<file path="src/rtl/tdm_frame_tx.sv">
// Transmit end of the f0/c4 TDM link.
// Generates the c4 bit clock and the active-low f0 frame pulse from clk50.
// Serialises the active bank of a double-buffered channel table, MSB first, channel 0 first.
// The host writes the shadow bank; a commit swaps the banks at the next frame boundary.
module tdm_frame_tx #(
  parameter int unsigned C4_HALF  = 6,   // clk50 cycles per c4 half-period, min 2
  parameter int unsigned CHANNELS = 32,  // 8-bit channels per frame, min 2
  parameter int unsigned CH_W     = 5    // channel address width, 2**CH_W >= CHANNELS
) (
  input  logic            clk50,
  input  logic            reset_n,
  input  logic            enable,
  input  logic            wr_en,
  input  logic [CH_W-1:0] wr_addr,
  input  logic [7:0]      wr_data,
  input  logic            commit,
  output logic            c4,
  output logic            f0,
  output logic            data_to_dt,
  output logic            frame_start,
  output logic            swap_done,
  output logic            stale
);

  localparam int unsigned Periods = 16 * CHANNELS;  // c4 periods per frame
  localparam int unsigned PcntW   = $clog2(Periods);
  localparam int unsigned DivW    = $clog2(C4_HALF);
  localparam int unsigned IdxW    = $clog2(CHANNELS);

  typedef enum logic [0:0] {StIdle, StRun} state_e;

  state_e             state_q, state_d;
  logic [DivW-1:0]    div_q, div_d;
  logic               ph_q, ph_d;
  logic [PcntW-1:0]   pcnt_q, pcnt_d;
  logic               c4_q, c4_d;
  logic               f0_q, f0_d;
  logic               data_q, data_d;
  logic               frame_start_q, frame_start_d;
  logic               swap_done_q, swap_done_d;
  logic               stale_q, stale_d;
  logic               active_q, active_d;
  logic               pending_q, pending_d;
  logic               enter;     // this edge enters c4 period pcnt_d
  logic               boundary;  // this edge enters period 0
  logic               wr_ok;
  logic [7:0]         bank_q [2][CHANNELS];

  // Next-state for framing counters, line outputs and bank selection.
  always_comb begin
    state_d       = state_q;
    div_d         = div_q;
    ph_d          = ph_q;
    pcnt_d        = pcnt_q;
    c4_d          = c4_q;
    f0_d          = f0_q;
    data_d        = data_q;
    frame_start_d = 1'b0;
    swap_done_d   = 1'b0;
    stale_d       = 1'b0;
    active_d      = active_q;
    enter         = 1'b0;
    boundary      = 1'b0;

    case (state_q)
      StIdle: begin
        if (enable) begin
          state_d = StRun;
          div_d   = '0;
          ph_d    = 1'b0;
          pcnt_d  = '0;
          c4_d    = 1'b1;
          enter   = 1'b1;
        end
      end
      StRun: begin
        if (!enable) begin
          state_d = StIdle;
          div_d   = '0;
          ph_d    = 1'b0;
          pcnt_d  = '0;
          c4_d    = 1'b0;
          f0_d    = 1'b1;
          data_d  = 1'b1;
        end else if (div_q == DivW'(C4_HALF - 1)) begin
          div_d = '0;
          if (!ph_q) begin
            c4_d = 1'b0;
            ph_d = 1'b1;
          end else begin
            c4_d   = 1'b1;
            ph_d   = 1'b0;
            pcnt_d = (pcnt_q == PcntW'(Periods - 1)) ? '0 : pcnt_q + 1'b1;
            enter  = 1'b1;
          end
        end else begin
          div_d = div_q + 1'b1;
        end
      end
      default: state_d = StIdle;
    endcase

    if (enter) begin
      if (pcnt_d == '0) begin
        boundary      = 1'b1;
        f0_d          = 1'b1;
        frame_start_d = 1'b1;
        if (pending_q) begin
          active_d    = ~active_q;
          swap_done_d = 1'b1;
        end else begin
          stale_d = 1'b1;
        end
      end
      if (pcnt_d == PcntW'(Periods - 1)) f0_d = 1'b0;
      // Each data bit spans an even/odd period pair; read from the post-swap active bank.
      if (!pcnt_d[0]) data_d = bank_q[active_d][pcnt_d[PcntW-1:4]][~pcnt_d[3:1]];
    end

    // A commit in the boundary cycle is not seen by that boundary, only the next one.
    if (commit)        pending_d = 1'b1;
    else if (boundary) pending_d = 1'b0;
    else               pending_d = pending_q;

    wr_ok = wr_en && (32'(wr_addr) < CHANNELS);
  end

  // Framing state and registered outputs.
  always_ff @(posedge clk50 or negedge reset_n) begin
    if (!reset_n) begin
      state_q       <= StIdle;
      div_q         <= '0;
      ph_q          <= 1'b0;
      pcnt_q        <= '0;
      c4_q          <= 1'b0;
      f0_q          <= 1'b1;
      data_q        <= 1'b1;
      frame_start_q <= 1'b0;
      swap_done_q   <= 1'b0;
      stale_q       <= 1'b0;
      active_q      <= 1'b0;
      pending_q     <= 1'b0;
    end else begin
      state_q       <= state_d;
      div_q         <= div_d;
      ph_q          <= ph_d;
      pcnt_q        <= pcnt_d;
      c4_q          <= c4_d;
      f0_q          <= f0_d;
      data_q        <= data_d;
      frame_start_q <= frame_start_d;
      swap_done_q   <= swap_done_d;
      stale_q       <= stale_d;
      active_q      <= active_d;
      pending_q     <= pending_d;
    end
  end

  // Host writes land in the shadow bank as it stands after this cycle's swap.
  always_ff @(posedge clk50 or negedge reset_n) begin
    if (!reset_n) begin
      for (int b = 0; b < 2; b++) begin
        for (int c = 0; c < CHANNELS; c++) bank_q[b][c] <= 8'hFF;
      end
    end else if (wr_ok) begin
      bank_q[~active_d][wr_addr[IdxW-1:0]] <= wr_data;
    end
  end

  assign c4          = c4_q;
  assign f0          = f0_q;
  assign data_to_dt  = data_q;
  assign frame_start = frame_start_q;
  assign swap_done   = swap_done_q;
  assign stale       = stale_q;

endmodule

</file>
<file path="config.mk">
export PLATFORM = asap7
export DESIGN_NAME = tdm_frame_tx
export DESIGN_NICKNAME = d
export VERILOG_FILES = /design/src/rtl/tdm_frame_tx.sv
export SDC_FILE = /design/constraint.sdc
export NUM_CORES = 1
export LEC_CHECK = 0
export ABC_AREA = 1
export BUFFER_PORTS_ARGS = -buffer_cell BUFx4_ASAP7_75t_R
export CORE_MARGIN = 1
export CORE_UTILIZATION = 40
export CORNER = BC
export DETAILED_ROUTE_END_ITERATION = 8
export GPL_TIMING_DRIVEN = 0
export PLACE_DENSITY_LB_ADDON = 0.15
export SLEW_MARGIN = 20
export SYNTH_ARGS = -nofsm -noshare
export SYNTH_HDL_FRONTEND = slang
export SYNTH_SLANG_ARGS = --single-unit
</file>
<file path="constraint.sdc">
# times in ps, capacitances in fF
create_clock -name clk50 -period 935 [get_ports clk50]
set_clock_uncertainty 15 [all_clocks]
set_input_delay 46.75 -clock clk50 [delete_from_list [all_inputs] [get_ports clk50]]
set_output_delay 46.75 -clock clk50 [all_outputs]
set_load 2 [all_outputs]
</file>
==> impl_metrics.tcl, run 1 <==
set metrics [dict create \
    setup.worst_path.start_class "input pin" \
    postCtsSetupRepairBufs 0 \
    ys_seq_area_frac 0.461 \
    timing.final.crit_share 0.555 \
    post_drt_wl_per_cell_um 4.17 \
    crit_family "simple AND/OR/NAND/NOR gates" \
    path_buf_inv 10 \
    grt_use_total 0.161 \
    synth_area_sq_um 439 \
    setup_ws_ps 416 \
    setup_tns_ps 0 \
    fillers 5787 \
    setup_viol 0 \
    cp-end-kind "flop" \
    num_rows 122 \
    root_buffer "BUFx8" \
    p_leak_uw 0.247 \
    crit-reg2reg-launch "div_q[2]" \
    path_clk_slew_ps 14 \
    ios 24 \
    ys_warn_count 1 \
    p_switching_uw 1210 \
    fin_crit_ps 519 \
    reg2reg_depth 20 \
    relSlewSlack 0.0792 \
    seqPwrFrac 0.427 \
    cts_made_buffers 31 \
    core_area_sq_mm 0.00109 \
    switching_share 0.369 \
    grt_pass1_wl_um 22300 \
    vdd.ir_drop.worst_mv 2.64 \
    drc 0 \
    clockBufferDepth 3 \
    start_util 0.403 \
    power_frac_comb 0.357 \
    antenna_cells 0 \
    fmax_mhz 1930 \
    p_clk_frac 0.216 \
    cp-startpoint "enable" \
    yosysUniqueCellTypes 33 \
    cts_tree "built" \
    reg2reg_slack_ps 418 \
    crit_path_frequent_cell "BUFx2" \
    io_buffers 15 \
    r2r-end "data_to_dt" \
    cap_violations 0 \
    cts_sinks 534 \
    min_path_type "in2async" \
    worst_pin_slew_ps 295 \
    drv_slew 0 \
    postRouteAntennaNets 0 \
    critPathSlowestCell "BUFx2" \
    num_vias 35000 \
    p_per_area_mw_per_mm2 6690 \
    cp_data_arrival_time_ps 568 \
    ff_latch_area_sq_um 202 \
    post_route_cells_drive_above_1_share 0.129 \
    dieArea_sq_mm 0.00123 \
    final_common_cell "AO21x1" \
    first_global_vias 27700 \
    critical_path_class "in2reg" \
    required_ps 983 \
    slowest_delay_ps 36 \
    avgSynthCellArea_sq_um 0.141 \
    drt_wl_total_um 17000 \
    place_ws_ps 421 \
    hpwl_um 11200 \
    multi_input_area_sq_um 210 \
    drtIter0Drc 913 \
    critPathCapture "data_to_dt" \
    insertion_delay_ps 87 \
    worstPathMaxFanout 10 \
    final_cell_mix "AO21x1 (734), NOR2x1 (622), DFFASRHQNx1 (534), TIEHIx1 (534), BUFx2 (234)" \
    gp_congestion 0.636 \
    grt_max_degree 85 \
    first_pass_iters 4 \
    status "finished clean" \
    ys_ff_latch 534 \
    die_y_um 35.1 \
    area_delta_synth_final_pct 11.9 \
    cts-htree-levels 1 \
    rsz0062_at_grt "false" \
    gr-total-overflow 0 \
    finalHoldViolCount 0 \
    syn_inst 3118 \
    crit_cells 27 \
    viasPerCell 8.60 \
    die_w_um 35.1 \
    p_int_uw 2080 \
    nets 3758 \
]
[cells by family after synthesis]
family	count (synthesis)	share of synthesized area
compound gates	1155	0.258
simple gates	1020	0.217
xor+xnor	6	0.00219
flops	534	0.461
other cells	1	0.0000996
buf+inv	402	0.0617
[power groups by stage]
stage	clock network (uW)	logic, uW	registers (uW)
finish	711	1180	1400
global route	734	1200	1410
floorplan	0	931	1380
CTS	711	1150	1400
detailed placement	0	1140	1420
global placement	0	1130	1450
[cells in the mapped netlist]
| cell | count | area [sq um] |
|---|---|---|
| OAI22x1 | 1 | 0.146 |
| INVx3 | 1 | 0.0729 |
| NAND3x2 | 1 | 0.292 |
| OR2x2 | 1 | 0.0875 |
| BUFx5 | 5 | 0.583 |
| AOI21x1 | 209 | 24.4 |
| NAND3x1 | 38 | 6.09 |
| INVx1 | 138 | 6.04 |
| NOR3x2 | 1 | 0.292 |
| NOR3x1 | 10 | 1.60 |
| AOI211x1 | 4 | 0.700 |
| XNOR2x2 | 2 | 0.321 |
| AND2x2 | 34 | 2.97 |
| NOR2x2 | 35 | 5.10 |
| INVx2 | 3 | 0.175 |
| BUFx4 | 3 | 0.306 |
| BUFx4f | 3 | 0.350 |
| AO21x1 | 734 | 64.2 |
| BUFx6f | 12 | 1.75 |
| AND5x1 | 2 | 0.233 |
| AO32x1 | 1 | 0.117 |
| NAND2x1 | 171 | 15.0 |
| DFFASRHQNx1 | 534 | 202 |
| OA21x2 | 28 | 2.86 |
| TIEHIx1 | 1 | 0.0437 |
| BUFx3 | 37 | 3.24 |
| INVx4 | 1 | 0.0875 |
| AND3x1 | 101 | 8.84 |
| NOR2x1 | 622 | 54.4 |
| OAI21x1 | 178 | 20.8 |
| XOR2x2 | 4 | 0.642 |
| NAND2x2 | 4 | 0.583 |
| BUFx2 | 199 | 14.5 |
[state kept, by name, indices dropped and copies added, names as in the netlist]
register,count
swap_done,1
stale,1
f0,1
pcnt_q,9
bank_q,512
state_q,1
frame_start,1
pending_q,1
active_q,1
data_to_dt,1
ph_q,1
c4,1
div_q,3
[per-stage QoR]
stage / utilization / instance area [sq um] / power (uW) / hold WS, ps / instances
finish: 0.451 / 492 / 3290 / 4.95 / 4070
CTS: 0.451 / 491 / 3260 / 0.263 / 4069
global route: 0.451 / 492 / 3350 / 2.95 / 4070
global placement: 0.434 / 473 / 2580 / 33.1 / 3972
floorplan: - / 462 / 2310 / 5.96 / 3651
detailed placement: 0.436 / 475 / 2560 / 33.3 / 3979
[tightest hold or removal path: stages]
cell and delay (ps):
BUFx2 10, BUFx2 11, BUFx2 12, BUFx12 17, BUFx16f 20
[final cells by class]
type	count	share of cell area
multi-input combinational	2181	0.426
timing repair buffer	56	0.0139
sequential	534	0.412
clock inverter	12	0.00279
buffer	259	0.0422
tap	306	0.0182
clock buffer	45	0.0243
tie	534	0.0475
inverter	143	0.0130
[metal layers]
layer / routed length (um) / vias to the layer above / global-route usage
M2: 5730 / 20200 / 0.364
M1: - / 11000 / -
M5: 542 / 23 / 0.0316
M6: 35 / 2 / 0.00171
M3: 7970 / 3416 / 0.318
M7: 6 / - / 0.000541
M4: 2700 / 330 / 0.0801
[timing repair]
action / CTS / global route
hold buffers: 33 / 0
endpoints found under the hold margin: 112 / 0
setup endpoints to repair: 0 / 0
[how the worst min path moves through the flow]
stage	cells after the start	from	endpoint
6_report	5	reset_n	bank_q[225]
5_1_grt	4	wr_data[2]	bank_q[458]
4_1_cts	5	reset_n	bank_q[243]
3_5_place_dp	2	c4	c4
3_3_place_gp	2	c4	c4
2_1_floorplan	0	reset_n	bank_q[0]
No activity file was read; power rests on OpenSTA's default activity.
==> inputs of run 2 (changes only) <==
==> constraint.sdc (replaced) <==
# times in ps, capacitances in fF
create_clock -name clk50 -period 520 [get_ports clk50]
set_clock_uncertainty 15 [all_clocks]
set_input_delay 26 -clock clk50 [delete_from_list [all_inputs] [get_ports clk50]]
set_output_delay 26 -clock clk50 [all_outputs]
set_load 2 [all_outputs]
==> run 2 against run 1 <==
  * Sequential cell count unchanged
  * Register-to-register slack worse by 410 ps
  * Power increased by 80%
  * Non-clock buffer count increased by 27
==> impl_metrics.tcl, run 2 (synthesis gave the netlist of run 1 again) <==
set metrics [dict create \
    insertion_delay_ps 90 \
    grt_use_total 0.162 \
    cts_tree "built" \
    drtIter0Drc 916 \
    worstPathMaxFanout 10 \
    grt_max_degree 85 \
    min_path_type "in2reg" \
    drt_wl_total_um 17000 \
    viasPerCell 8.55 \
    cap_violations 0 \
    clockBufferDepth 3 \
    timing.final.crit_share 0.982 \
    first_pass_iters 4 \
    fin_util 0.453 \
    start_util 0.403 \
    rsz0062_at_grt "false" \
    num_vias 35000 \
    fillers 5805 \
    wl_m4_um 2680 \
    hpwl_um 11200 \
    wl_m3_um 7970 \
    setup_ws_ps 9.45 \
    drc 0 \
    setup_viol 0 \
    relSlewSlack 0.0737 \
    fin_crit_ps 511 \
    gp_congestion 0.636 \
    cp-startpoint "state_q" \
    cp_data_arrival_time_ps 562 \
    first_global_vias 27900 \
    drv_slew 0 \
    place_inst 3979 \
    drt-m2-wl_um 5730 \
    post_drt_wl_per_cell_um 4.15 \
    root_buffer "BUFx8" \
    post_route_cells_drive_above_1_share 0.136 \
    instances_no_fill 4097 \
    fmax_mhz 1960 \
    finalHoldViolCount 0 \
    cts_made_buffers 31 \
    die_y_um 35.1 \
    total_power_uw 5930 \
    final_cell_mix "AO21x1 (734), NOR2x1 (622), DFFASRHQNx1 (534), TIEHIx1 (534), BUFx2 (258)" \
    path_clk_slew_ps 15 \
    dieArea_sq_mm 0.00123 \
    grt_pass1_wl_um 22400 \
    io_buffers 15 \
    antenna_cells 0 \
    status "finished clean" \
    largest_register_ffs 512 \
    ios 24 \
    crit-reg2reg-launch "state_q" \
    core_area_sq_mm 0.00109 \
    top_register "bank_q" \
    cts_sinks 534 \
    cp-end-kind "flop" \
    nets 3785 \
    postRouteAntennaNets 0 \
    cts-htree-levels 1 \
    gr-total-overflow 0 \
    num_rows 122 \
    min_from "wr_data[7]" \
    setup.worst_path.start_class "flop" \
    required_ps 571 \
    worst_pin_slew_ps 296 \
    p_per_area_mw_per_mm2 12000 \
    final_common_cell "AO21x1" \
    critical_path_class "reg2reg" \
    die_w_um 35.1 \
    vdd.ir_drop.worst_mv 4.74 \
    p_leak_uw 0.249 \
    top_regs "bank_q (512), pcnt_q (9), div_q (3)" \
    place_ws_ps 25.5 \
    area_delta_synth_final_pct 12.4 \
]
run 2: final timing paths:
path | cells past startpoint | slack [ps] | end
min reg2reg | 2 | 33 | c4
min in group asynchronous | 6 | 13 | bank_q[345]
max | 22 | 9 | data_to_dt
max in group asynchronous | 10 | 203 | bank_q[362]
min | 6 | 6 | bank_q[15]
max reg2reg | 22 | 9 | data_to_dt
run 2: stage by stage:
| stage | hold WS (ps) | instance area [sq um] | TNS [ps] |
|---|---|---|---|
| global placement | 21.1 | 473 | -123207 |
| detailed placement | 21.3 | 475 | 0 |
| CTS | 0.422 | 493 | 0 |
| global route | 7.68 | 494 | 0 |
| floorplan | -14.8 | 462 | 0 |
| finish | 5.78 | 494 | 0 |
run 2: critical path: stages (launching register included):
cell,delay (ps)
DFFASRHQNx1,41
BUFx4f,20
INVx2,14
NAND2x1,16
NAND2x2,27
INVx2,18
AOI21x1,14
NAND2x1,24
NAND3x1,22
NOR2x1,18
NAND3x1,24
NAND2x2,18
BUFx3,25
BUFx3,31
AO21x1,24
AO21x1,18
AOI21x1,11
OAI21x1,16
AOI21x1,17
NOR3x1,17
OAI21x1,13
NOR2x1,15
OAI21x1,12
run 2: area by class of cell:
class	instances	area, sq um	area share
Clock buffer	45	11.9	0.0242
Tie cell	534	23.4	0.0473
Tap cell	306	8.92	0.0181
Multi-Input combinational cell	2181	210	0.425
Inverter	143	6.37	0.0129
Sequential cell	534	202	0.410
Buffer	259	20.7	0.0420
Timing Repair Buffer	83	8.85	0.0179
Clock inverter	12	1.37	0.00278
run 2: power by group:
part	leakage [uW]	total [uW]	switching, uW	internal, uW
combinational	0.170	2120	1180	943
sequential	0.0663	2530	396	2130
clock	0.0127	1280	607	670
total	0.249	5930	2180	3740
run 2: repair_timing:
item | CTS | global route
hold buffers | 58 | 0
setup buffers | 0 | 2
hold endpoints to repair | 671 | 0
endpoints found under the setup margin | 0 | 1
run 2: per-layer routing:
metal / part of all wire / up-vias / GRT usage
M5: 0.034 / 27 / 0.0338
M1: - / 11100 / -
M3: 0.47 / 3276 / 0.317
M4: 0.16 / 339 / 0.0809
M6: 0.0018 / 2 / 0.00171
M2: 0.34 / 20300 / 0.363
M7: 0.00035 / - / 0.000541
==> inputs of run 3 (changes only) <==
--- a/config.mk
+++ b/config.mk
@@ -10,6 +10,7 @@
 export CORE_MARGIN = 1
 export CORE_UTILIZATION = 40
 export CORNER = BC
+export CTS_BUF_LIST = BUFx4_ASAP7_75t_R BUFx8_ASAP7_75t_R BUFx16f_ASAP7_75t_R
 export DETAILED_ROUTE_END_ITERATION = 8
 export GPL_TIMING_DRIVEN = 0
 export PLACE_DENSITY_LB_ADDON = 0.15
==> constraint.sdc (replaced) <==
# times in ps, capacitances in fF
create_clock -name clk50 -period 550 [get_ports clk50]
set_clock_uncertainty 15 [all_clocks]
set_input_delay 27.5 -clock clk50 [delete_from_list [all_inputs] [get_ports clk50]]
set_output_delay 27.5 -clock clk50 [all_outputs]
set_load 2 [all_outputs]
==> run 3 against run 2 <==
  * Sequential share of layout area is 0.10 points higher
  * Power is 6.4% lower
  * Critical path depth is 1 lower
  * Routed wire length hardly changed
  * Setup slack better by 23 ps
  * Register-to-register slack better by 23 ps
  * Clock power is 10% lower
  * Sequential cell count stayed put
  * First-iteration DRC count is 3.3% higher
  * Critical path type unchanged
  * Largest cell class unchanged
  * Highest routed layer unchanged
==> impl_metrics.tcl, run 3 (synthesis gave the netlist of run 1 again) <==
set metrics [dict create \
    status "finished clean" \
    root_buffer "BUFx8" \
    gp_congestion 0.636 \
    final_cell_mix "AO21x1 (734), NOR2x1 (622), DFFASRHQNx1 (534), TIEHIx1 (534), BUFx2 (253)" \
    setup_tns_ps 0 \
    final_common_cell "AO21x1" \
    p_leak_uw 0.248 \
    multi_input_area_sq_um 210 \
    reg2reg_slack_ps 33 \
    crit-reg2reg-launch "div_q[2]" \
    drt_wl_total_um 17000 \
    vdd.ir_drop.worst_mv 4.50 \
    viasPerCell 8.56 \
    postRouteAntennaNets 0 \
    worst_pin_slew_ps 311 \
    reg2reg_depth 21 \
    drtIter0Drc 946 \
    rsz0062_at_grt "false" \
    drc 0 \
    cts_made_buffers 31 \
    grt_use_total 0.162 \
    largest_register_ffs 512 \
    die_w_um 35.1 \
    ios 24 \
    p_per_area_mw_per_mm2 11300 \
    worstPathMaxFanout 10 \
    first_pass_iters 4 \
    die_y_um 35.1 \
    dpl-instance-area_sq_um 475 \
    fillers 5813 \
    ff_latch_area_sq_um 202 \
    core_area_sq_mm 0.00109 \
    grt_pass1_wl_um 22400 \
    finalInstanceArea_sq_um 492 \
    required_ps 601 \
    total_power_uw 5550 \
    setup_viol 0 \
    fin_crit_ps 517 \
    setup.worst_path.start_class "flop" \
    cts_sinks 534 \
    critPathCapture "data_to_dt" \
    fmax_mhz 1930 \
    min_path_type "in2reg" \
    relSlewSlack 0.0275 \
    cp_data_arrival_time_ps 569 \
    top_regs "bank_q (512), pcnt_q (9), div_q (3)" \
    grt_max_degree 85 \
    start_util 0.403 \
    hpwl_um 11200 \
    insertion_delay_ps 90 \
    drv_slew 0 \
    postCtsSetupRepairBufs 0 \
    post_route_cells_drive_above_1_share 0.134 \
    hold_ws_ps 1.13 \
    num_vias 35000 \
    io_buffers 15 \
    timing.final.crit_share 0.941 \
    clockBufferDepth 3 \
    ctsHoldBuffers 55 \
    nets 3780 \
    post_drt_wl_per_cell_um 4.16 \
    cts-htree-levels 1 \
    cts_tree "built" \
    finalHoldViolCount 0 \
    top_register "bank_q" \
    dieArea_sq_mm 0.00123 \
    area_delta_synth_final_pct 12.1 \
    critical_path_class "reg2reg" \
    r2r-end "data_to_dt" \
    first_global_vias 27800 \
    path_clk_slew_ps 27 \
    cp-startpoint "div_q[2]" \
    antenna_cells 0 \
    cap_violations 0 \
    num_rows 122 \
    cp-end-kind "flop" \
    gr-total-overflow 0 \
]
-- run 3: area by class of cell --
type                    instances  share of cell area
multi-input cells            2181               0.426
flip-flops and latches        534               0.411
tie cells                     534              0.0474
plain buffers                 259              0.0421
clock buffers                  40              0.0221
well taps                     306              0.0181
repair buffers                 78              0.0172
inverters                     143              0.0129
clock inverters                17             0.00338
-- run 3: power breakdown --
group,internal [uW],switching (uW)
registers,2010,374
clock network,581,574
logic,891,1110
-- run 3: through the flow --
step | instances | setup slack [ps] | utilization
after CTS | 4091 | 46.8 | 0.451
final | 4092 | 32.6 | 0.452
after global placement | 3972 | -307 | 0.434
after detailed placement | 3979 | 55.5 | 0.436
after floorplan | 3651 | 137 | -
after global routing | 4092 | 21.7 | 0.452
-- run 3: worst min-delay path by stage --
stage	start	to	depth (start not counted)
6_report	wr_data[6]	bank_q[462]	5
5_1_grt	wr_data[6]	bank_q[454]	5
4_1_cts	wr_data[6]	bank_q[454]	5
3_5_place_dp	enable	state_q	1
3_3_place_gp	enable	state_q	1
2_1_floorplan	reset_n	bank_q[0]	0
-- run 3: per-layer routing --
metal  up-vias  wire length, um  track usage
M5          19              592       0.0344
M3        3361             7960        0.316
M2       20300             5700        0.362
M4         342             2720       0.0827
M7           -                6     0.000541
M1       11000                -            -
M6           2               36      0.00171
-- run 3: worst max-delay path, cell delays in order (launching register included) --
cell         delay, ps
DFFASRHQNx1         58
NOR2x2              21
NAND3x2             30
NOR2x1              17
XNOR2x2             23
AOI21x1              7
BUFx2               23
INVx3               18
NOR2x1              21
NAND3x1             25
NAND2x2             18
BUFx3               25
BUFx2               35
AO21x1              25
AO21x1              18
NAND2x1             13
OAI21x1             14
AOI21x1             17
NOR3x1              18
OAI21x1             13
NOR2x1              15
OAI21x1             12
